The PDK used here is IHP SG13G2 with a modified .lib file: the timing, capacitance and power values were changed, while the .lef, .gds and wire RC files are unchanged. All results below are for the modified .lib, and differ from what the original PDK gives.

<file path="config.mk">
export PLATFORM = ihp-sg13g2
export DESIGN_NAME = foc_park_sequencer
export DESIGN_NICKNAME = d
export VERILOG_FILES = /design/src/rtl/foc_pkg.sv /design/src/rtl/sat_counter.sv /design/src/rtl/foc_park_sequencer.sv
export SDC_FILE = /design/constraint.sdc
export NUM_CORES = 1
export LEC_CHECK = 0
export ABC_AREA = 1
export ABC_CLOCK_PERIOD_IN_PS = 2100
export BUFFER_PORTS_ARGS = -buffer_cell sg13g2_buf_2
export CAP_MARGIN = 10
export CORE_MARGIN = 24
export CORE_UTILIZATION = 53
export CTS_CLUSTER_DIAMETER = 100
export DETAILED_ROUTE_END_ITERATION = 8
export GPL_TIMING_DRIVEN = 0
export LIB_FILES = /design/modified/sg13g2_stdcell_typ_1p20V_25C.lib
export PLACE_DENSITY = 0.87
export RECOVER_POWER = 25
export SLEW_MARGIN = 20
export SYNTH_ARGS = -nofsm -noshare
export SYNTH_HDL_FRONTEND = slang
export SYNTH_SLANG_ARGS = --single-unit
</file>
<file path="constraint.sdc">
create_clock -name clk -period 2.1 [get_ports clk]
set_input_delay 0 -clock clk [delete_from_list [all_inputs] [get_ports clk]]
set_output_delay 0 -clock clk [all_outputs]
set_load 0.1 [all_outputs]
</file>
<file path="src/rtl/foc_pkg.sv">
// Shared types and constants for the FOC current-loop front end.
// Used by the sequencer, Park and PI stages.
package foc_pkg;

    localparam int FOC_D_WIDTH = 18;
    localparam int FOC_Q_BITS  = 15;

    // Signed D/Q sample, FOC_Q_BITS fractional bits.
    typedef logic signed [FOC_D_WIDTH-1:0] dq_t;

    typedef enum logic [2:0] {
        IDLE     = 3'd0,
        LAUNCH   = 3'd1,
        WAIT_IN  = 3'd2,
        PARK_RUN = 3'd3,
        CAPTURE  = 3'd4
    } foc_seq_state_t;

    // Bits needed for a counter that must be able to hold max_val.
    function automatic int cnt_width(input int max_val);
        return (max_val < 2) ? 1 : $clog2(max_val + 1);
    endfunction

endpackage

</file>
<file path="src/rtl/sat_counter.sv">
// Up-counter that saturates at all-ones; clear has priority over increment.
module sat_counter #(
    parameter int WIDTH = 8
) (
    input  logic             clk,
    input  logic             rstb,
    input  logic             inc_i,
    input  logic             clr_i,
    output logic [WIDTH-1:0] cnt_o
);

    logic [WIDTH-1:0] cnt_q;

    // NOTE: registered state is written only with non-blocking assignments so
    // every flop samples pre-edge values regardless of block evaluation order.
    always_ff @(posedge clk or negedge rstb) begin
        if (!rstb) begin
            cnt_q <= '0;
        end else if (clr_i) begin
            cnt_q <= '0;
        end else if (inc_i && (cnt_q != '1)) begin
            cnt_q <= cnt_q + WIDTH'(1);
        end
    end

    assign cnt_o = cnt_q;

endmodule

</file>
<file path="src/rtl/foc_park_sequencer.sv">
// Per-PWM-period sequencer: Clarke + CORDIC in parallel, then Park, then D/Q capture.
// Define FOC_SEQ_TIMEOUT_EN to build the input-stage stall timeout.
module foc_park_sequencer
    import foc_pkg::*;
#(
    parameter int D_WIDTH     = FOC_D_WIDTH,
    parameter int PARK_LAT    = 2,
    parameter int TIMEOUT_CYC = 64,
    parameter int OVR_WIDTH   = 8
) (
    input  logic                      clk,
    input  logic                      rstb,
    input  logic                      trig,
    output logic                      clarke_start,
    input  logic                      clarke_done,
    output logic                      cordic_start,
    input  logic                      cordic_done,
    output logic                      park_start,
    input  logic signed [D_WIDTH-1:0] park_d,
    input  logic signed [D_WIDTH-1:0] park_q,
    output logic signed [D_WIDTH-1:0] d_out,
    output logic signed [D_WIDTH-1:0] q_out,
    output logic                      dq_valid,
    output logic                      busy,
    output logic                      timeout_err,
    input  logic                      err_clr,
    output logic [OVR_WIDTH-1:0]      ovr_cnt
);

    localparam int PARK_W = cnt_width(PARK_LAT - 1);

    foc_seq_state_t            state_q;
    logic                      cl_ok_q;
    logic                      co_ok_q;
    logic                      clarke_start_q;
    logic                      cordic_start_q;
    logic                      dq_valid_q;
    logic                      busy_q;
    logic [PARK_W-1:0]         park_cnt_q;
    logic signed [D_WIDTH-1:0] d_out_q;
    logic signed [D_WIDTH-1:0] q_out_q;

    logic in_wait;
    logic cl_seen;
    logic co_seen;
    logic both_seen;
    logic park_go;
    logic timeout_hit;

    // A done arriving this very cycle counts, so park_start need not wait a cycle.
    assign in_wait   = (state_q == WAIT_IN);
    assign cl_seen   = cl_ok_q | clarke_done;
    assign co_seen   = co_ok_q | cordic_done;
    assign both_seen = cl_seen & co_seen;
    assign park_go   = in_wait & both_seen;

`ifdef FOC_SEQ_TIMEOUT_EN
    localparam int WAIT_W = cnt_width(TIMEOUT_CYC - 1);

    logic [WAIT_W-1:0] wait_cnt;
    logic              timeout_err_q;

    sat_counter #(
        .WIDTH (WAIT_W)
    ) u_wait_cnt (
        .clk   (clk),
        .rstb  (rstb),
        .inc_i (in_wait),
        .clr_i (state_q == LAUNCH),
        .cnt_o (wait_cnt)
    );

    // Fires on the TIMEOUT_CYC-th WAIT_IN cycle still missing a done.
    assign timeout_hit = in_wait & ~both_seen & (wait_cnt == WAIT_W'(TIMEOUT_CYC - 1));

    // A new stall outranks a simultaneous clear.
    always_ff @(posedge clk or negedge rstb) begin
        if (!rstb) begin
            timeout_err_q <= 1'b0;
        end else if (timeout_hit) begin
            timeout_err_q <= 1'b1;
        end else if (err_clr) begin
            timeout_err_q <= 1'b0;
        end
    end

    assign timeout_err = timeout_err_q;
`else
    assign timeout_hit = 1'b0;
    assign timeout_err = 1'b0;
`endif

    sat_counter #(
        .WIDTH (OVR_WIDTH)
    ) u_ovr_cnt (
        .clk   (clk),
        .rstb  (rstb),
        .inc_i (trig & busy_q),
        .clr_i (err_clr),
        .cnt_o (ovr_cnt)
    );

    always_ff @(posedge clk or negedge rstb) begin
        if (!rstb) begin
            state_q        <= IDLE;
            cl_ok_q        <= 1'b0;
            co_ok_q        <= 1'b0;
            clarke_start_q <= 1'b0;
            cordic_start_q <= 1'b0;
            dq_valid_q     <= 1'b0;
            busy_q         <= 1'b0;
            park_cnt_q     <= '0;
            d_out_q        <= '0;
            q_out_q        <= '0;
        end else begin
            clarke_start_q <= 1'b0;
            cordic_start_q <= 1'b0;
            dq_valid_q     <= 1'b0;
            case (state_q)
                IDLE: begin
                    if (trig) begin
                        state_q        <= LAUNCH;
                        clarke_start_q <= 1'b1;
                        cordic_start_q <= 1'b1;
                        busy_q         <= 1'b1;
                    end
                end
                LAUNCH: begin
                    cl_ok_q <= clarke_done;
                    co_ok_q <= cordic_done;
                    state_q <= WAIT_IN;
                end
                WAIT_IN: begin
                    cl_ok_q <= cl_seen;
                    co_ok_q <= co_seen;
                    if (park_go) begin
                        state_q    <= PARK_RUN;
                        park_cnt_q <= '0;
                    end else if (timeout_hit) begin
                        state_q <= IDLE;
                        busy_q  <= 1'b0;
                    end
                end
                PARK_RUN: begin
                    // Park outputs are stable by now; capturing on entry lets
                    // d_out/q_out already hold the new sample while dq_valid is high.
                    if (park_cnt_q == PARK_W'(PARK_LAT - 1)) begin
                        state_q    <= CAPTURE;
                        d_out_q    <= park_d;
                        q_out_q    <= park_q;
                        dq_valid_q <= 1'b1;
                    end else begin
                        park_cnt_q <= park_cnt_q + PARK_W'(1);
                    end
                end
                CAPTURE: begin
                    state_q <= IDLE;
                    busy_q  <= 1'b0;
                end
                default: begin
                    state_q <= IDLE;
                    busy_q  <= 1'b0;
                end
            endcase
        end
    end

    assign clarke_start = clarke_start_q;
    assign cordic_start = cordic_start_q;
    assign park_start   = park_go;
    assign dq_valid     = dq_valid_q;
    assign busy         = busy_q;
    assign d_out        = d_out_q;
    assign q_out        = q_out_q;

endmodule

</file>
<file path="ihp-sg13g2_excerpts/config.mk">
# Excerpt of ihp-sg13g2/config.mk
# The design's config.mk overrides what is set with ?=.
export DONT_USE_CELLS += \
sg13g2_lgcp_1 \
sg13g2_sighold \
sg13g2_slgcp_1 \
sg13g2_dfrbp_2
export CORE_MARGIN ?= 17.5
export PLACE_DENSITY ?= 0.65
export MIN_ROUTING_LAYER    ?= Metal2
export MAX_ROUTING_LAYER    ?= Metal5
</file>
<file path="ihp-sg13g2_excerpts/tech.lef">
# Excerpt of ihp-sg13g2/lef/sg13g2_tech.lef
LAYER Metal1
  TYPE ROUTING ;
  DIRECTION HORIZONTAL ;
  PITCH 0.42 ;
  WIDTH 0.16 ;
END Metal1
LAYER Metal2
  TYPE ROUTING ;
  DIRECTION VERTICAL ;
  PITCH 0.48 ;
  WIDTH 0.20 ;
END Metal2
LAYER Metal3
  TYPE ROUTING ;
  DIRECTION HORIZONTAL ;
  PITCH 0.42 ;
  WIDTH 0.20 ;
END Metal3
LAYER Metal4
  TYPE ROUTING ;
  DIRECTION VERTICAL ;
  PITCH 0.48 ;
  WIDTH 0.20 ;
END Metal4
LAYER Metal5
  TYPE ROUTING ;
  DIRECTION HORIZONTAL ;
  PITCH 0.42 ;
  WIDTH 0.20 ;
END Metal5
# Excerpt of ihp-sg13g2/lef/sg13g2_stdcell.lef
SITE CoreSite
  CLASS CORE ;
  SIZE 0.48 BY 3.78 ;
END CoreSite
</file>
<file path="ihp-sg13g2_excerpts/setRC.tcl">
# Excerpt of ihp-sg13g2/setRC.tcl
# Resistance in kohm and capacitance in pF, per um of wire. Final timing uses extracted values instead.
set_layer_rc -layer Metal2 -resistance 2.53519E-03 -capacitance 1.69121E-04
set_layer_rc -layer Metal3 -resistance 1.54329E-03 -capacitance 1.82832E-04
set_layer_rc -layer Metal4 -resistance 6.31424E-04 -capacitance 1.66454E-04
set_layer_rc -layer Metal5 -resistance 6.84051E-04 -capacitance 8.57431E-05
set_wire_rc -signal -resistance 2.07259E-03 -capacitance 1.73072E-04
set_wire_rc -clock -resistance 2.48603E-03 -capacitance 1.44812E-04
</file>
<file path="ihp-sg13g2_excerpts/modified/cells.lib">
/* modified .lib (not the original values) */
/* Excerpt of the modified library that the flow read. Cells: for some kinds of gate, the type with
   the most instances after synthesis (run 1). It also covers part of the worst setup path after
   layout (run 1). Delay tables are given for some arcs of that path, cut to the rows and columns
   near its slews and loads. Of an arc's conditions, only those that set its delay on the path are
   kept. The other tables are samples, cut to their first index points. Other cells, attributes and
   tables are omitted. */
/* /design/modified/sg13g2_stdcell_typ_1p20V_25C.lib (modified) */
library (sg13g2_stdcell_typ_1p20V_25C) {
  delay_model : table_lookup;
  capacitive_load_unit (1,pf);
  leakage_power_unit : "1pW";
  time_unit : "1ns";
  voltage_unit : "1V";
  input_threshold_pct_fall : 50;
  input_threshold_pct_rise : 50;
  nom_voltage : 1.2;
  output_threshold_pct_fall : 50;
  output_threshold_pct_rise : 50;
  slew_lower_threshold_pct_fall : 20;
  slew_lower_threshold_pct_rise : 20;
  slew_upper_threshold_pct_fall : 80;
  slew_upper_threshold_pct_rise : 80;
  power_lut_template (POWER_7x7ds1) {
    variable_1 : input_transition_time;
    variable_2 : total_output_net_capacitance;
  }
  lu_table_template (TIMING_DELAY_7x7ds1) {
    variable_1 : input_net_transition;
    variable_2 : total_output_net_capacitance;
  }
  power_lut_template (passive_POWER_7x1ds1) {
    variable_1 : input_transition_time;
  }
  cell (sg13g2_a21oi_1) {
    area : 9.072;
    cell_leakage_power : 54.949;
    pin (Y) {
      direction : "output";
      function : "!((A1*A2)+B1)";
      timing () {
        related_pin : "A1";
        timing_sense : negative_unate;
        timing_type : combinational;
        cell_rise (TIMING_DELAY_7x7ds1) {
          index_1 ("0.0186, 0.0966, 0.174");
          index_2 ("0.001, 0.0234, 0.039");
          values ( \
            "0.0394046, 0.150111, 0.225738", \
            "0.0610242, 0.177376, 0.25336", \
            "0.0728587, 0.2003, 0.27725" \
          );
        }
      }
    }
    pin (A1) {
      direction : "input";
      capacitance : 0.00322489;
    }
    pin (A2) {
      direction : "input";
      capacitance : 0.00326295;
    }
    pin (B1) {
      direction : "input";
      capacitance : 0.00307977;
    }
  }
  cell (sg13g2_buf_1) {
    area : 7.2576;
    pin (X) {
      direction : "output";
      function : "A";
      timing () {
        related_pin : "A";
        timing_sense : positive_unate;
        timing_type : combinational;
        cell_rise (TIMING_DELAY_7x7ds1) {
          index_1 ("0.0186, 0.0966");
          index_2 ("0.0234, 0.039, 0.0648, 0.108");
          values ( \
            "0.148756, 0.204969, 0.297757, 0.45275", \
            "0.192504, 0.248809, 0.34145, 0.496681" \
          );
        }
      }
    }
    pin (A) {
      direction : "input";
      capacitance : 0.00248973;
    }
  }
  cell (sg13g2_buf_8) {
    area : 23.5872;
    cell_leakage_power : 415.614;
    pin (X) {
      direction : "output";
      function : "A";
    }
    pin (A) {
      direction : "input";
      capacitance : 0.00942236;
    }
  }
  cell (sg13g2_dfrbpq_1) {
    area : 48.9888;
    cell_leakage_power : 423.728;
    pin (Q) {
      direction : "output";
      function : "IQ";
      timing () {
        related_pin : "CLK";
        timing_sense : non_unate;
        timing_type : rising_edge;
        cell_rise (TIMING_DELAY_7x7ds1) {
          index_1 ("0.0186, 0.0966, 0.174");
          index_2 ("0.001, 0.0234");
          values ( \
            "0.181322, 0.257005", \
            "0.224904, 0.301254", \
            "0.25468, 0.33089" \
          );
        }
      }
    }
    pin (CLK) {
      direction : "input";
      capacitance : 0.00296356;
      internal_power () {
        rise_power (passive_POWER_7x1ds1) {
          index_1 ("0.0186, 0.0966, 0.174");
          values ( \
            "0.00718042, 0.00692933, 0.00694648" \
          );
        }
      }
    }
    pin (D) {
      direction : "input";
      capacitance : 0.00151899;
    }
    pin (RESET_B) {
      direction : "input";
      capacitance : 0.00544273;
    }
    ff (IQ,IQN) {
      clear : "RESET_B'";
      clocked_on : "CLK";
      next_state : "D";
    }
  }
  cell (sg13g2_inv_1) {
    area : 5.4432;
    cell_leakage_power : 59.853;
    pin (Y) {
      direction : "output";
      function : "!(A)";
      timing () {
        related_pin : "A";
        timing_sense : negative_unate;
        timing_type : combinational;
        cell_fall (TIMING_DELAY_7x7ds1) {
          index_1 ("0.0186, 0.0966");
          index_2 ("0.001, 0.0234");
          values ( \
            "0.0186908, 0.0678193", \
            "0.0373031, 0.110779" \
          );
        }
      }
    }
    pin (A) {
      direction : "input";
      capacitance : 0.00309685;
    }
  }
  cell (sg13g2_mux2_1) {
    area : 18.144;
    cell_leakage_power : 182.291;
    pin (X) {
      direction : "output";
      function : "(!S*A0)+(S*A1)";
      timing () {
        related_pin : "S";
        timing_sense : negative_unate;
        timing_type : combinational;
        when : "(A0 * !A1)";
        cell_fall (TIMING_DELAY_7x7ds1) {
          index_1 ("0.174, 0.3294");
          index_2 ("0.001, 0.0234");
          values ( \
            "0.212593, 0.285068", \
            "0.24616, 0.318739" \
          );
        }
      }
      internal_power () {
        related_pin : "S";
        rise_power (POWER_7x7ds1) {
          index_1 ("0.0186, 0.0966, 0.174");
          index_2 ("0.001, 0.0234");
          values ( \
            "0.008986, 0.0093628", \
            "0.00889558, 0.00925326", \
            "0.00886469, 0.00915228" \
          );
        }
      }
    }
    pin (A0) {
      direction : "input";
      capacitance : 0.00255811;
    }
    pin (A1) {
      direction : "input";
      capacitance : 0.00265384;
    }
    pin (S) {
      direction : "input";
      capacitance : 0.00464629;
    }
  }
  cell (sg13g2_nand2_1) {
    area : 7.2576;
    cell_leakage_power : 75.5584;
    pin (Y) {
      direction : "output";
      function : "!(A*B)";
      timing () {
        related_pin : "A";
        timing_sense : negative_unate;
        timing_type : combinational;
        cell_rise (TIMING_DELAY_7x7ds1) {
          index_1 ("0.0186, 0.0966, 0.174");
          index_2 ("0.001, 0.0234, 0.039");
          values ( \
            "0.0247626, 0.0946777, 0.141805", \
            "0.0476391, 0.141169, 0.189977", \
            "0.0590554, 0.178006, 0.232643" \
          );
        }
      }
    }
    pin (A) {
      direction : "input";
      capacitance : 0.00291479;
    }
    pin (B) {
      direction : "input";
      capacitance : 0.0030079;
    }
  }
  cell (sg13g2_nor2_1) {
    area : 7.2576;
    cell_leakage_power : 43.9495;
    pin (Y) {
      direction : "output";
      function : "!(A+B)";
    }
    pin (A) {
      direction : "input";
      capacitance : 0.00346638;
    }
    pin (B) {
      direction : "input";
      capacitance : 0.00332773;
    }
  }
  cell (sg13g2_nor3_1) {
    area : 9.072;
    pin (Y) {
      direction : "output";
      function : "!(A+B+C)";
      timing () {
        related_pin : "B";
        timing_sense : negative_unate;
        timing_type : combinational;
        cell_rise (TIMING_DELAY_7x7ds1) {
          index_1 ("0.0186, 0.0966");
          index_2 ("0.001, 0.0234");
          values ( \
            "0.0727554, 0.275568", \
            "0.0984126, 0.304872" \
          );
        }
      }
    }
    pin (A) {
      direction : "input";
      capacitance : 0.00343252;
    }
    pin (B) {
      direction : "input";
      capacitance : 0.00344538;
    }
    pin (C) {
      direction : "input";
      capacitance : 0.00330459;
    }
  }
  cell (sg13g2_o21ai_1) {
    area : 9.072;
    cell_leakage_power : 101.312;
    pin (Y) {
      direction : "output";
      function : "!((A1+A2)*B1)";
      timing () {
        related_pin : "A1";
        timing_sense : negative_unate;
        timing_type : combinational;
        cell_rise (TIMING_DELAY_7x7ds1) {
          index_1 ("0.0186, 0.0966");
          index_2 ("0.001, 0.0234, 0.039");
          values ( \
            "0.046789, 0.156539, 0.231689", \
            "0.0667438, 0.179222, 0.25457" \
          );
        }
      }
      internal_power () {
        related_pin : "B1";
        rise_power (POWER_7x7ds1) {
          index_1 ("0.0186, 0.0966");
          index_2 ("0.001, 0.0234");
          values ( \
            "0.00179519, 0.00233957", \
            "0.00163261, 0.00208938" \
          );
        }
      }
    }
    pin (A1) {
      direction : "input";
      capacitance : 0.00407958;
    }
    pin (A2) {
      direction : "input";
      capacitance : 0.00404213;
    }
    pin (B1) {
      direction : "input";
      capacitance : 0.00388365;
    }
  }
  cell (sg13g2_or2_1) {
    area : 9.072;
    cell_leakage_power : 119.491;
    pin (X) {
      direction : "output";
      function : "(A+B)";
      timing () {
        related_pin : "A";
        timing_sense : positive_unate;
        timing_type : combinational;
        cell_rise (TIMING_DELAY_7x7ds1) {
          index_1 ("0.0186, 0.0966, 0.174");
          index_2 ("0.001, 0.0234");
          values ( \
            "0.0698947, 0.151703", \
            "0.115978, 0.198435", \
            "0.145696, 0.229231" \
          );
        }
      }
    }
    pin (A) {
      direction : "input";
      capacitance : 0.00283906;
    }
    pin (B) {
      direction : "input";
      capacitance : 0.00264169;
    }
  }
  cell (sg13g2_tielo) {
    area : 7.2576;
    cell_leakage_power : 27.767;
    pin (L_LO) {
      direction : "output";
      function : "0";
    }
  }
  cell (sg13g2_xnor2_1) {
    area : 14.5152;
    cell_leakage_power : 194.767;
    pin (Y) {
      direction : "output";
      function : "!(A^B)";
      timing () {
        related_pin : "A";
        timing_sense : non_unate;
        timing_type : combinational;
        cell_rise (TIMING_DELAY_7x7ds1) {
          index_1 ("0.0186, 0.0966");
          index_2 ("0.001, 0.0234, 0.039");
          values ( \
            "0.0484125, 0.165909, 0.245949", \
            "0.0729246, 0.194539, 0.274902" \
          );
        }
      }
    }
    pin (A) {
      direction : "input";
      capacitance : 0.00601532;
    }
    pin (B) {
      direction : "input";
      capacitance : 0.00544449;
    }
  }
}
</file>
# results with the modified .lib
# Word-level counts from Yosys, hierarchy flattened
# Index checks and enable logic that the tools add are counted.
[word_totals] latch_bits=0 mem_bits_rw=0 mem_bits_ro=0 mem_count=0 register_bits=53
[op_classes] div_mod_pow=0 reduce_logical=10 mux=17 bitwise_logic=6 n_eq_ne=7 multipliers=0 add_sub_neg=2 n_lt_le_gt_ge=0 n_shift=0
[op_table] cell="two-way mux 8 bit" count=2
[op_table] cell="one-hot mux 3 bit (4 select lines)" count=1
[op_table] cell="two-way mux 3 bit" count=3
[op_table] cell="adder 8 x 1 -> 8 bit, second input constant" count=1
[op_table] cell="inequality test 8 bit, second input constant" count=1
[op_table] cell="one-hot mux 1 bit (2 select lines)" count=4
[op_table] cell="two-way mux 1 bit" count=7
[op_table] cell="== test 3 x 2 -> 1 bit, second input constant" count=2
[op_table] cell="inequality test 2 bit, second input constant" count=3
[op_table] cell="AND reduction 2 bit" count=3
[op_table] cell="nonzero test 2 bit" count=3
[op_table] cell="AND 1 bit" count=3
[op_table] cell="== test 3 x 1 -> 1 bit, second input constant" count=1
[op_table] cell="zero test 3 bit" count=1
[op_table] cell="AND reduction 3 bit" count=1
[op_table] cell="OR reduction 3 bit" count=1
[op_table] cell="OR 1 bit" count=2
[op_table] cell="adder 1 bit, second input constant" count=1
[op_table] cell="logical AND 1 bit" count=1
[op_table] cell="NOT 1 bit" count=1

# Depth between registers and ports, before layout
# Gate-level depths: netlist (run 1).
[depth] depth_word=5 depth_mapped=8 depth_no_buf=8

# Hierarchy
# Synthesis (run 1) repeated with hierarchy kept, for this count alone.
[unflattened] cells_unflattened=260 hier_area_um2=4225.7
[modules_own_cells] mod="foc_park_sequencer" area_per_inst_um2=3452.8 instances=1 cells_each=206
[modules_own_cells] mod="sat_counter" area_per_inst_um2=772.9 instances=1 cells_each=54

# Least setup slack after synthesis (run 1)
# OpenSTA, ideal clock, no wires.
[synth_path] path_kind="register to register" from="register u_ovr_cnt.cnt_q[0] (netlist: u_ovr_cnt.cnt_o[0])" to="register u_ovr_cnt.cnt_q[4] (netlist: u_ovr_cnt.cnt_o[4])" t_arrival_ns=1.384 setup_slack_ns=0.576 setup_ns=0.140 required_time_ns=1.960 period_less_slack_ns=1.524 stages_incl_launch_ff=8 path_buffers=0 path_cell_list="dfrbpq_1 -> nand2_2 -> nor3_2 -> nand3_1 -> nor2b_2 -> a21oi_2 -> a21oi_1 -> nor2_1"
[synth_via] elab_chain_cells=3 word_cells_on_any_way=6 cone_classes="add/sub: 1; eq/ne: 1; mux: 2; reduce/logical: 2"
[synth_rtl] item="start, declared" line_no="sat_counter.sv:12" source="logic [WIDTH-1:0] cnt_q;"
[synth_rtl] item="start signal, assigned" line_no="sat_counter.sv:22" source="cnt_q <= cnt_q + WIDTH'(1);"
[synth_rtl] item="adder 8 x 1 -> 8 bit / inequality test 8 bit (equally long branches)" line_no="sat_counter.sv:22, sat_counter.sv:21"
[synth_rtl] item="two-way mux 8 bit / logical AND 1 bit (equally long branches)" line_no="sat_counter.sv:21" source="end else if (inc_i && (cnt_q != '1)) begin"
[synth_rtl] item="two-way mux 8 bit / nonzero test 2 bit (equally long branches)"
# Parallel ways exist; a longest one is shown, timed or not. The select of a mux whose other input is x is not followed.
# A chain may end at the register's enable or synchronous reset.

# Worst setup path after layout (run 1)
[layout_path] from="register state_q[1]" to="register q_out_q[8] (netlist: q_out[8])"
[layout_via] elab_chain_cells=2
[layout_rtl] item="start, declared" line_no="foc_park_sequencer.sv:32" source="foc_seq_state_t state_q;"
[layout_rtl] item="start signal, assigned" line_no="foc_park_sequencer.sv:105" source="state_q <= IDLE;"
[layout_rtl] item="start signal, assigned" line_no="foc_park_sequencer.sv:122" source="state_q <= LAUNCH;"
[layout_rtl] item="start signal, assigned" line_no="foc_park_sequencer.sv:131" source="state_q <= WAIT_IN;"
[layout_rtl] item="== test 3 x 2 -> 1 bit" line_no="foc_park_sequencer.sv:119" source="case (state_q)"
[layout_rtl] item="AND reduction 2 bit (no line)"
[layout_rtl] item="end signal, assigned" line_no="foc_park_sequencer.sv:150" source="q_out_q <= park_q;"
[layout_rtl] item="end, declared" line_no="foc_park_sequencer.sv:41" source="logic signed [D_WIDTH-1:0] q_out_q;"
# Every way passes these cells.

# Use of the excerpt's cells after synthesis (run 1)
[synth_cell_usage] lib_cell="dfrbpq_1" count=53 area_um2=2596.4
[synth_cell_usage] lib_cell="mux2_1" count=36 area_um2=653.2
[synth_cell_usage] lib_cell="inv_1" count=19 area_um2=103.4
[synth_cell_usage] lib_cell="o21ai_1" count=16 area_um2=145.2
[synth_cell_usage] lib_cell="nand2_1" count=11 area_um2=79.8
[synth_cell_usage] lib_cell="nor2_1" count=9 area_um2=65.3
[synth_cell_usage] lib_cell="a21oi_1" count=8 area_um2=72.6
[synth_cell_usage] lib_cell="buf_8" count=4 area_um2=94.3
[synth_cell_usage] lib_cell="nor3_1" count=3 area_um2=27.2
[synth_cell_usage] lib_cell="buf_1" count=2 area_um2=14.5
[synth_cell_usage] lib_cell="xnor2_1" count=1 area_um2=14.5
[synth_cell_usage] lib_cell="or2_1" count=1 area_um2=9.1
[synth_cell_usage] lib_cell="tielo" count=1 area_um2=7.3
[synth_cell_usage] lib_cell="types not in the excerpt (10)" count=15 area_um2=156.0
[synth_cell_usage] lib_cell="total" count=179 area_um2=4038.9

# Cell delays on the worst setup path of the routed design (run 1)
# With extracted wires. A load is pins plus wire; the timer also models wire resistance, so a delay can differ from the table's value at that load.
[layout_path_start] path_kind="register to register" launch_clk_at_ns=0.3101
[layout_arcs] lib_cell="dfrbpq_1" arc="CLK->Q" edges="rise->rise" wire_delay_in_ns=0.0000 input_slew_ns=0.0709 load_cap_pF=0.0165 cell_delay_ns=0.2632
[layout_arcs] lib_cell="inv_2" arc="A->Y" edges="rise->fall" wire_delay_in_ns=0.0002 input_slew_ns=0.0872 load_cap_pF=0.0185 cell_delay_ns=0.0587
[layout_arcs] lib_cell="nor3_1" arc="B->Y" edges="fall->rise" wire_delay_in_ns=0.0001 input_slew_ns=0.0427 load_cap_pF=0.0042 cell_delay_ns=0.1103
[layout_arcs] lib_cell="inv_1" arc="A->Y" edges="rise->fall" wire_delay_in_ns=0.0000 input_slew_ns=0.0952 load_cap_pF=0.0203 cell_delay_ns=0.0996
[layout_arcs] lib_cell="nor2_2" arc="B->Y" edges="fall->rise" wire_delay_in_ns=0.0001 input_slew_ns=0.0804 load_cap_pF=0.0112 cell_delay_ns=0.0848
[layout_arcs] lib_cell="buf_8" arc="A->X" edges="rise->rise" wire_delay_in_ns=0.0001 input_slew_ns=0.0720 load_cap_pF=0.0166 cell_delay_ns=0.1134
[layout_arcs] lib_cell="buf_1" arc="A->X" edges="rise->rise" wire_delay_in_ns=0.0001 input_slew_ns=0.0311 load_cap_pF=0.0685 cell_delay_ns=0.3170
[layout_arcs] lib_cell="buf_8" arc="A->X" edges="rise->rise" wire_delay_in_ns=0.0008 input_slew_ns=0.3642 load_cap_pF=0.0250 cell_delay_ns=0.2190
[layout_arcs] lib_cell="buf_1" arc="A->X" edges="rise->rise" wire_delay_in_ns=0.0004 input_slew_ns=0.0530 load_cap_pF=0.0536 cell_delay_ns=0.2766
[layout_arcs] lib_cell="mux2_1" arc="S->X" edges="rise->fall" wire_delay_in_ns=0.0003 input_slew_ns=0.2873 load_cap_pF=0.0108 cell_delay_ns=0.2687
[layout_path_end] t_arrival_ns=2.1237 required_time_ns=2.2724 setup_slack_ns=0.1487

# results with the modified .lib
==> run_results.csv, run 1 <==
group,metric,value,unit
drt,drt-vias-per-instance,5.35,
timing,hold_viol,0,
timing,tightest_slew,0.364,ns
drt,first_iter_violations,80,
placement,io_buffers,90,
logic_synthesis,syn_area_per_cell,22.6,um2
pwr,p_sw,2.15,mW
logic_synthesis,synth_compound_area_share,5.75,%
finish,fin_cells,334,
run_status,status,"complete, no violations",
timing,final.min_clock_period,1.95,ns
logic_synthesis,synth_cells,179,
timing,relSlewSlack,85.5,%
pwr,ir_drop,0.00384,V
logic_synthesis,synth_xor_xnor_area_share,0.359,%
global_route,grt_max_degree,9,
critical_path,cpLargestDelayFamily,"buffers and inverters",
finish,final_core_utilization,79.6,%
critical_path,rr_startpoint,"state_q[1]$_DFFE_PN0P_",
clock_tree,cts_made_buffers,9,
floorplanning,core-area,7220,um2
global_route,overflow,0,
timing,fmax,0.512,GHz
drt,wire_per_inst,28.6,um
floorplanning,die-area,18300,um2
flow_run,maxCapViolCount,0,
clock_tree,htreeDepth,3,
logic_synthesis,yosysSeqAreaShare,64.3,%
logic_synthesis,synthSimpleGateAreaFrac,7.82,%
pwr,power_switching_share,51.3,%
critical_path,cpMaxStageDelayCell,"buf_1",
timing,setup_viol,0,
min_path,min-delay-path-class,"in -> async",
logic_synthesis,syn-cell-area,4040,um2
clock_tree,cts_tree,"built",
logic_synthesis,ys_top_cells_by_count,"53 x dfrbpq_1, 36 x mux2_1, 19 x inv_1, 16 x o21ai_1, 11 x nand2_1",
global_route,grt_pass1_vias,1904,
logic_synthesis,synth.area.top_cells,"dfrbpq_1 64%, mux2_1 16%, o21ai_1 3.6%, inv_1 2.6%, buf_8 2.3%",
critical_path,path_cells,"inv_2, nor3_1, inv_1, nor2_2, buf_8, buf_1, buf_8, buf_1, mux2_1",
pwr,p_seq_share,34.3,%
global_route,grt_pass1_wl,13900,um
clock_tree,cts_resized,0,
critical_path,cp_data_required_time,2.27,ns
placement,place_inst,282,
pwr,pwr_density_cell,730,nW/um2
critical_path,path_max_fanout,8,
clock_tree,clk_path_buf_depth,2,
logic_synthesis,yosysMostFrequentCell,"dfrbpq_1",
clock_tree,clock_latency,0.31,ns
clock_tree,root_buffer,"buf_4",
logic_synthesis,yosysUniqueCellTypes,23,
critical_path,critPathCaptureType,"flip-flop",
global_route,grt_usage,7.08,%
finish,areaGrowthSynthToFinish,42.3,%
clock_tree,cts.sinks,53,
critical_path,max_stage_delay,0.32,ns
floorplanning,pin_count,92,
pwr,total_power,4.20,mW
logic_synthesis,ys_ff_latch,53,
drt,ant_nets,0,
global_route,antenna_found_initial,0,
critical_path,worstSetupStartpointType,"flip-flop",
placement,place_area,4950,um2
finish,final_nets,375,
finish,drive_gt1_share,32.3,%
timing,slew_violations,0,
critical_path,crit_path_start,"state_q[1]$_DFFE_PN0P_",
timing,rsz0062_at_grt,"no",
logic_synthesis,yosysTopAreaCell,"dfrbpq_1",
pwr,internal-power,2.04,mW
drt,drc_errors,0,
timing,period_share,92.9,%
drt,vias,1788,
pwr,p_clk_share,8.6,%
floorplanning,rows,22,
finish,num_antenna_cells,0,
critical_path,critPathKind,"reg -> reg",
timing,clock_skew,0.00978,ns
placement,dpl.hpwl,6950,um
logic_synthesis,synth.area.mux_share,16.2,%
floorplanning,die_w,135,um
clock_tree,cts.clk_slew.worst_paths,0.07,ns
finish,final_area,5750,um2
pwr,pwr-share-comb,57.1,%
placement,place.gp.congestion,0.514,
floorplanning,num_tap_cells,0,
floorplanning,die_h,135,um
logic_synthesis,yosys_most_used_dff,"dfrbpq_1",
timing,finalSetupTns,0,ns
critical_path,path_buf_inv,6,
floorplanning,initial_core_util,55.9,%
logic_synthesis,synth_top_area_share,64.3,%
pwr,cellLeakagePower,88.3,nW
logic_synthesis,yosysWarnings,1,
drt,drt-total-wl,9550,um
timing,drv_fanout,0,
drt,drt_pre_antenna_iters,4,
logic_synthesis,syn_nets,221,
critical_path,worst_ep_arrival_time,2.12,ns
logic_synthesis,synth_comb_area_leader,"multiplexers",
per-stage QoR:
stage / hold WS, ns / setup slack, ns
5_1_grt: 0.147 / 0.0147
4_1_cts: 0.104 / 0.171
2_1_floorplan: 0.0553 / 0.576
3_5_place_dp: 0.205 / 0.210
3_3_place_gp: 0.193 / 0.892
6_report: 0.159 / 0.149
registers in the layout, indices dropped and copies added, names as in the netlist:
name,count
dq_valid,1
busy,1
co_ok_q,1
q_out,18
d_out,18
cl_ok_q,1
u_ovr_cnt.cnt_o,8
park_cnt_q,1
cordic_start,1
state_q,3
power by group through the flow:
stage	logic (mW)	clock network (mW)	registers, mW
final	2.40	0.362	1.44
after global routing	2.49	0.405	1.48
after CTS	2.40	0.369	1.44
after detailed placement	2.35	0	1.45
after global placement	2.30	0	1.43
after floorplan	0.615	0	2.70
metal layers:
| layer | GRT usage (%) | routed length (um) | part of all wire (%) | vias up |
|---|---|---|---|---|
| Metal1 | - | - | - | 945 |
| Metal5 | 0 | 0 | 0 | - |
| Metal4 | 0.0256 | 126 | 1.3 | 0 |
| Metal3 | 9.81 | 3700 | 39 | 22 |
| Metal2 | 19.7 | 5730 | 60 | 821 |
timing repair:
action | CTS | global route
hold endpoints to repair | 46 | 0
setup buffers | 0 | 0
hold buffers | 40 | 0
area by class of cell:
| class | instances | area (um2) |
|---|---|---|
| Buffer | 6 | 109 |
| Tie cell | 1 | 7.26 |
| Timing Repair Buffer | 143 | 1560 |
| Sequential cell | 53 | 2600 |
| Inverter | 20 | 111 |
| Clock buffer | 9 | 131 |
| Fill cell | 268 | 1480 |
| Clock inverter | 3 | 16.3 |
| Multi-Input combinational cell | 99 | 1220 |
path summary, 6_finish.rpt:
kind,slack [ns],cells after the start,end
worst max register to register,0.15,9,q_out[8]$_DFFE_PN0P_
max in group asynchronous,1.14,4,u_ovr_cnt.cnt_o[3]$_DFFE_PN0P_
worst min-delay path,0.16,2,d_out[17]$_DFFE_PN0P_
min in group clk,0.33,2,co_ok_q$_DFFE_PN0P_
worst max-delay path,0.15,9,q_out[8]$_DFFE_PN0P_
worst min register to register,0.33,2,co_ok_q$_DFFE_PN0P_
cell usage in the layout (no fill, tap or decap), types with 3 or more instances in the layout:
cell type / count
inv_1: 22
dfrbpq_1: 53
buf_4: 9
nor2_1: 9
a21oi_1: 8
buf_2: 89
dlygate4sd3_1: 40
nor3_1: 3
buf_8: 4
nand2_1: 11
o21ai_1: 16
buf_1: 16
nand2b_1: 4
mux2_1: 36
kinds of logic (layout without fill, tap and decap cells):
kind of cell	count (synthesis)	in the layout
DFF	53	53
and+or+nand+nor	37	37
muxes	36	36
buffers and inverters	26	181
AOI/OAI and AO/OA	25	25
other	1	1
xor gates and xnor gates	1	1
worst reg2reg max path: cells and delay by family, from the launching register on:
| family | cells | stage delay (ns) |
|---|---|---|
| buf+inv | 6 | 1.09 |
| mux | 1 | 0.27 |
| flops | 1 | 0.26 |
| simple gates | 2 | 0.19 |
Power figures use the tool's default switching activity.
==> run 2: changes to the inputs <==
--- a/config.mk
+++ b/config.mk
@@ -7,12 +7,12 @@
 export LEC_CHECK = 0
 export ABC_AREA = 1
 export ABC_CLOCK_PERIOD_IN_PS = 2100
-export BUFFER_PORTS_ARGS = -buffer_cell sg13g2_buf_2
 export CAP_MARGIN = 10
 export CORE_MARGIN = 24
-export CORE_UTILIZATION = 53
+export CORE_UTILIZATION = 65
 export CTS_CLUSTER_DIAMETER = 100
 export DETAILED_ROUTE_END_ITERATION = 8
+export DONT_BUFFER_PORTS = 1
 export GPL_TIMING_DRIVEN = 0
 export LIB_FILES = /design/modified/sg13g2_stdcell_typ_1p20V_25C.lib
 export PLACE_DENSITY = 0.87
# results with the modified .lib
==> run_results.csv, run 2 (synthesis gave the netlist of run 1 again) <==
group,metric,value,unit
drt,drc_errors,0,
drt,drt-total-wl,8960,um
finish,multi_input_area,1220,um2
timing,hold_viol,0,
finish,layout_commonest_cell,"dfrbpq_1",
clock_tree,clk_path_buf_depth,2,
finish,n_fill_cell,170,
timing,slew_violations,0,
clock_tree,cts.clk_slew.worst_paths,0.06,ns
floorplanning,die_h,127,um
clock_tree,cts.sinks,53,
finish,seq_area,2600,um2
critical_path,worstSetupStartpointType,"flip-flop",
floorplanning,pin_count,92,
timing,relSlewSlack,65.1,%
timing,finalSetupTns,0,ns
critical_path,cpMaxStageDelayCell,"buf_1",
finish,num_antenna_cells,0,
global_route,overflow,0,
critical_path,path_buf_inv,6,
critical_path,max_stage_delay,0.32,ns
critical_path,crit_path_start,"state_q[1]$_DFFE_PN0P_",
clock_tree,cts_setup_buffers,0,
global_route,antenna_found_initial,0,
pwr,p_seq_share,70.6,%
global_route,grt_usage,7.65,%
timing,final.min_clock_period,1.93,ns
floorplanning,rows,20,
finish,final_core_utilization,83.2,%
pwr,pwr_density_cell,800,nW/um2
placement,place.gp.congestion,0.587,
critical_path,path_cells,"inv_2, nor3_1, inv_1, nor2_2, buf_8, buf_1, buf_8, buf_1, mux2_1",
floorplanning,die-area,16100,um2
critical_path,worst_ep_arrival_time,2.10,ns
finish,drive_gt1_share,7.76,%
floorplanning,die_w,127,um
timing,holdWs,0.294,ns
drt,first_iter_violations,83,
drt,wire_per_inst,36.6,um
finish,final_nets,286,
pwr,power_switching_share,53.0,%
flow_run,maxCapViolCount,0,
timing,clock_skew,0.00620,ns
critical_path,cp_data_required_time,2.27,ns
pwr,pwr-share-comb,20.3,%
floorplanning,initial_core_util,67.9,%
run_status,status,"complete, no violations",
min_path,hold_start,"cordic_done",
pwr,p_sw,2.10,mW
global_route,grt_max_degree,54,
drt,vias,1576,
timing,setup_viol,0,
placement,place_area,4070,um2
floorplanning,num_tap_cells,0,
timing,rsz0062_at_grt,"no",
finish,layout_common_cells,"53 x dfrbpq_1, 41 x dlygate4sd3_1, 36 x mux2_1",
timing,drv_fanout,0,
pwr,ir_drop,0.00457,V
timing,fmax,0.519,GHz
critical_path,rr_startpoint,"state_q[1]$_DFFE_PN0P_",
finish,final_area,4950,um2
clock_tree,cts_made_buffers,9,
drt,ant_nets,0,
clock_tree,root_buffer,"buf_4",
floorplanning,core-area,5950,um2
pwr,total_power,3.96,mW
timing,tightest_slew,0.874,ns
placement,io_buffers,0,
pwr,p_clk_share,9.1,%
clock_tree,cts_tree,"built",
placement,dpl.hpwl,6210,um
timing,period_share,91.7,%
min_path,min-delay-path-class,"in -> reg",
pwr,internal-power,1.86,mW
global_route,grt_pass1_vias,1598,
clock_tree,htreeDepth,3,
pwr,cellLeakagePower,70.5,nW
critical_path,critPathKind,"reg -> reg",
critical_path,path_max_fanout,8,
finish,areaGrowthSynthToFinish,22.6,%
drt,drt_pre_antenna_iters,4,
critical_path,cpLargestDelayFamily,"buffers and inverters",
clock_tree,clock_latency,0.32,ns
critical_path,critPathCaptureType,"flip-flop",
drt,drt-vias-per-instance,6.43,
global_route,grt_pass1_wl,13000,um
==> run 2: what timing repair did <==
item,4_1_cts,5_1_grt
hold buffers,41,0
endpoints found under the hold margin,104,0
resized for setup,0,0
==> run 2: per-layer routing <==
layer	share of wire, %	wire length (um)	track usage [%]
Metal2	57	5120	21.2
Metal3	40	3590	10.5
Metal4	2.8	249	0.205
Metal5	0	0	0
==> run 2: power by group through the flow <==
stage               Clock [mW]  Combinational [mW]  Sequential [mW]
floorplan                    0               0.615             2.70
global placement             0               0.667             2.80
detailed placement           0               0.718             2.81
CTS                      0.366               0.779             2.80
global route             0.406               0.879             2.84
finish                   0.361               0.803             2.79
==> run 2: final cells by class <==
cell class / count / share of cell area [%]
buffer: 6 / 2.20
clock buffer: 9 / 2.64
sequential: 53 / 52.5
tie: 1 / 0.147
multi-input combinational: 99 / 24.6
clock inverter: 3 / 0.330
inverter: 20 / 2.24
timing repair buffer: 54 / 15.4
==> run 2: stage by stage <==
stage | instances | setup WS (ns)
2_1_floorplan | 179 | 0.576
3_3_place_gp | 179 | 0.451
3_5_place_dp | 183 | 0.202
4_1_cts | 236 | 0.0576
5_1_grt | 245 | 0.0307
6_report | 245 | 0.175
==> run 2: worst paths after layout <==
path                                     endpoint  slack (ns)  cells past startpoint
max                         d_out[15]$_DFFE_PN0P_        0.17                      9
min                           co_ok_q$_DFFE_PN0P_        0.29                      3
max reg2reg                 d_out[15]$_DFFE_PN0P_        0.17                      9
min reg2reg                   co_ok_q$_DFFE_PN0P_        0.34                      2
max in group asynchronous  park_cnt_q$_DFFE_PN0P_        1.14                      3
min in group asynchronous  state_q[2]$_DFFE_PN0P_        0.54                      2
==> run 2: tightest hold or removal path, cell delays in order <==
cell and delay [ns]:
dlygate4sd3_1 0.46, inv_1 0.06, o21ai_1 0.05
==> run 3: changes to the inputs <==
--- a/config.mk
+++ b/config.mk
@@ -6,7 +6,7 @@
 export NUM_CORES = 1
 export LEC_CHECK = 0
 export ABC_AREA = 1
-export ABC_CLOCK_PERIOD_IN_PS = 2100
+export ABC_CLOCK_PERIOD_IN_PS = 2300
 export CAP_MARGIN = 10
 export CORE_MARGIN = 24
 export CORE_UTILIZATION = 65
==> constraint.sdc (replaced) <==
create_clock -name clk -period 2.3 [get_ports clk]
set_input_delay 0 -clock clk [delete_from_list [all_inputs] [get_ports clk]]
set_output_delay 0 -clock clk [all_outputs]
set_load 0.1 [all_outputs]
# results with the modified .lib
==> run_results.csv, run 3 (synthesis gave the netlist of run 1 again) <==
group,metric,value,unit
run_status,status,"complete, no violations",
timing,period_share,84.7,%
floorplanning,pin_count,92,
timing,hold_viol,0,
global_route,grt_pass1_vias,1598,
critical_path,max_stage_delay,0.32,ns
drt,wire_per_inst,36.6,um
floorplanning,die_w,127,um
timing,setup_viol,0,
placement,io_buffers,0,
clock_tree,cts_resized,0,
timing,fin_ws,0.352,ns
global_route,grt_pass1_wl,13000,um
timing,fmax,0.513,GHz
finish,final_nets,286,
finish,layout_common_cells,"53 x dfrbpq_1, 41 x dlygate4sd3_1, 36 x mux2_1",
drt,first_iter_violations,86,
finish,drive_gt1_share,7.35,%
min_path,min-delay-path-class,"in -> reg",
floorplanning,die_h,127,um
floorplanning,initial_core_util,67.9,%
clock_tree,cts.sinks,53,
finish,areaGrowthSynthToFinish,22.5,%
timing,drv_fanout,0,
clock_tree,cts_setup_buffers,0,
critical_path,path_max_fanout,8,
global_route,grt_usage,7.65,%
placement,dpl.hpwl,6210,um
placement,dpl_worst_slack,0.402,ns
critical_path,cpMaxStageDelayCell,"buf_1",
pwr,total_power,3.61,mW
timing,clock_skew,0.00618,ns
global_route,overflow,0,
timing,tightest_slew,0.874,ns
timing,finalSetupTns,0,ns
clock_tree,clock_latency,0.32,ns
clock_tree,root_buffer,"buf_4",
floorplanning,num_tap_cells,0,
drt,drt-total-wl,8960,um
critical_path,path_cells,"inv_1, nor3_1, inv_1, nor2_2, buf_8, buf_1, buf_8, buf_1, mux2_1",
placement,place.gp.congestion,0.587,
timing,final.min_clock_period,1.95,ns
drt,drt_pre_antenna_iters,4,
pwr,cellLeakagePower,70.4,nW
floorplanning,core-area,5950,um2
global_route,antenna_found_initial,0,
timing,rsz0062_at_grt,"no",
clock_tree,cts_made_buffers,9,
flow_run,maxCapViolCount,0,
critical_path,cp_data_required_time,2.48,ns
finish,layout_commonest_cell,"dfrbpq_1",
clock_tree,clk_path_buf_depth,2,
clock_tree,cts.clk_slew.worst_paths,0.06,ns
pwr,pwr_density_cell,729,nW/um2
clock_tree,cts_tree,"built",
drt,ant_nets,0,
floorplanning,die-area,16100,um2
critical_path,worst_ep_arrival_time,2.12,ns
drt,vias,1575,
critical_path,worstSetupStartpointType,"flip-flop",
timing,slew_violations,0,
critical_path,critPathKind,"reg -> reg",
drt,drt-vias-per-instance,6.43,
floorplanning,rows,20,
timing,relSlewSlack,65.1,%
finish,num_antenna_cells,0,
critical_path,critPathCaptureType,"flip-flop",
pwr,ir_drop,0.00417,V
clock_tree,htreeDepth,3,
global_route,grt_max_degree,54,
drt,drc_errors,0,
==> run 3: changes by cell type in the layout (fill, tap and decap cells not counted) <==
cell,delta
inv_2,-1
inv_1,+1
==> run 3: cell type report <==
| type | count | area, um2 |
|---|---|---|
| tie | 1 | 7.26 |
| timing repair buffer | 54 | 764 |
| clock buffer | 9 | 131 |
| multi-input combinational | 99 | 1220 |
| buffer | 6 | 109 |
| fill | 171 | 1000 |
| sequential | 53 | 2600 |
| clock inverter | 3 | 16.3 |
| inverter | 20 | 109 |
==> run 3: worst paths after layout <==
kind / start / end / slack [ns] / depth (start not counted)
worst max-delay path: state_q[1]$_DFFE_PN0P_ / d_out[15]$_DFFE_PN0P_ / 0.35 / 9
max in group asynchronous: rstb / park_cnt_q$_DFFE_PN0P_ / 1.34 / 3
worst min register to register: co_ok_q$_DFFE_PN0P_ / co_ok_q$_DFFE_PN0P_ / 0.34 / 2
worst min-delay path: cordic_done / co_ok_q$_DFFE_PN0P_ / 0.29 / 3
min in group asynchronous: rstb / state_q[2]$_DFFE_PN0P_ / 0.54 / 2
worst max register to register: state_q[1]$_DFFE_PN0P_ / d_out[15]$_DFFE_PN0P_ / 0.35 / 9
==> run 3: layer usage <==
metal / wire (um) / vias to the layer above / GRT usage [%]
Metal1: - / 772 / -
Metal2: 5100 / 746 / 21.2
Metal3: 3590 / 57 / 10.5
Metal4: 275 / 0 / 0.205
Metal5: 0 / - / 0
==> run 3: power breakdown <==
| group | total, mW | switching, mW | internal [mW] |
|---|---|---|---|
| Sequential | 2.55 | 1.38 | 1.17 |
| Combinational | 0.732 | 0.332 | 0.399 |
| Clock | 0.330 | 0.200 | 0.130 |
| Total | 3.61 | 1.91 | 1.70 |
==> run 3: stage by stage <==
stage	cells	area (um2)	utilization (%)	hold WS (ns)
floorplan	179	4040	-	0.0553
global placement	179	4040	67.9	0.0607
detailed placement	183	4070	68.4	0.0607
CTS	236	4880	82.1	0.276
global route	245	4950	83.1	0.276
finish	245	4950	83.1	0.294
==> run 3: critical path, delay by kind of cell (launching register included) <==
kind                   cells  cell delay (ns)
and+or+nand+nor            2             0.20
buffers and inverters      6             1.10
DFF                        1             0.25
muxes                      1             0.26
==> run 3: what timing repair did <==
action	in CTS	in global routing
hold buffers	41	0
endpoints found under the setup margin	0	0
hold endpoints to repair	104	0
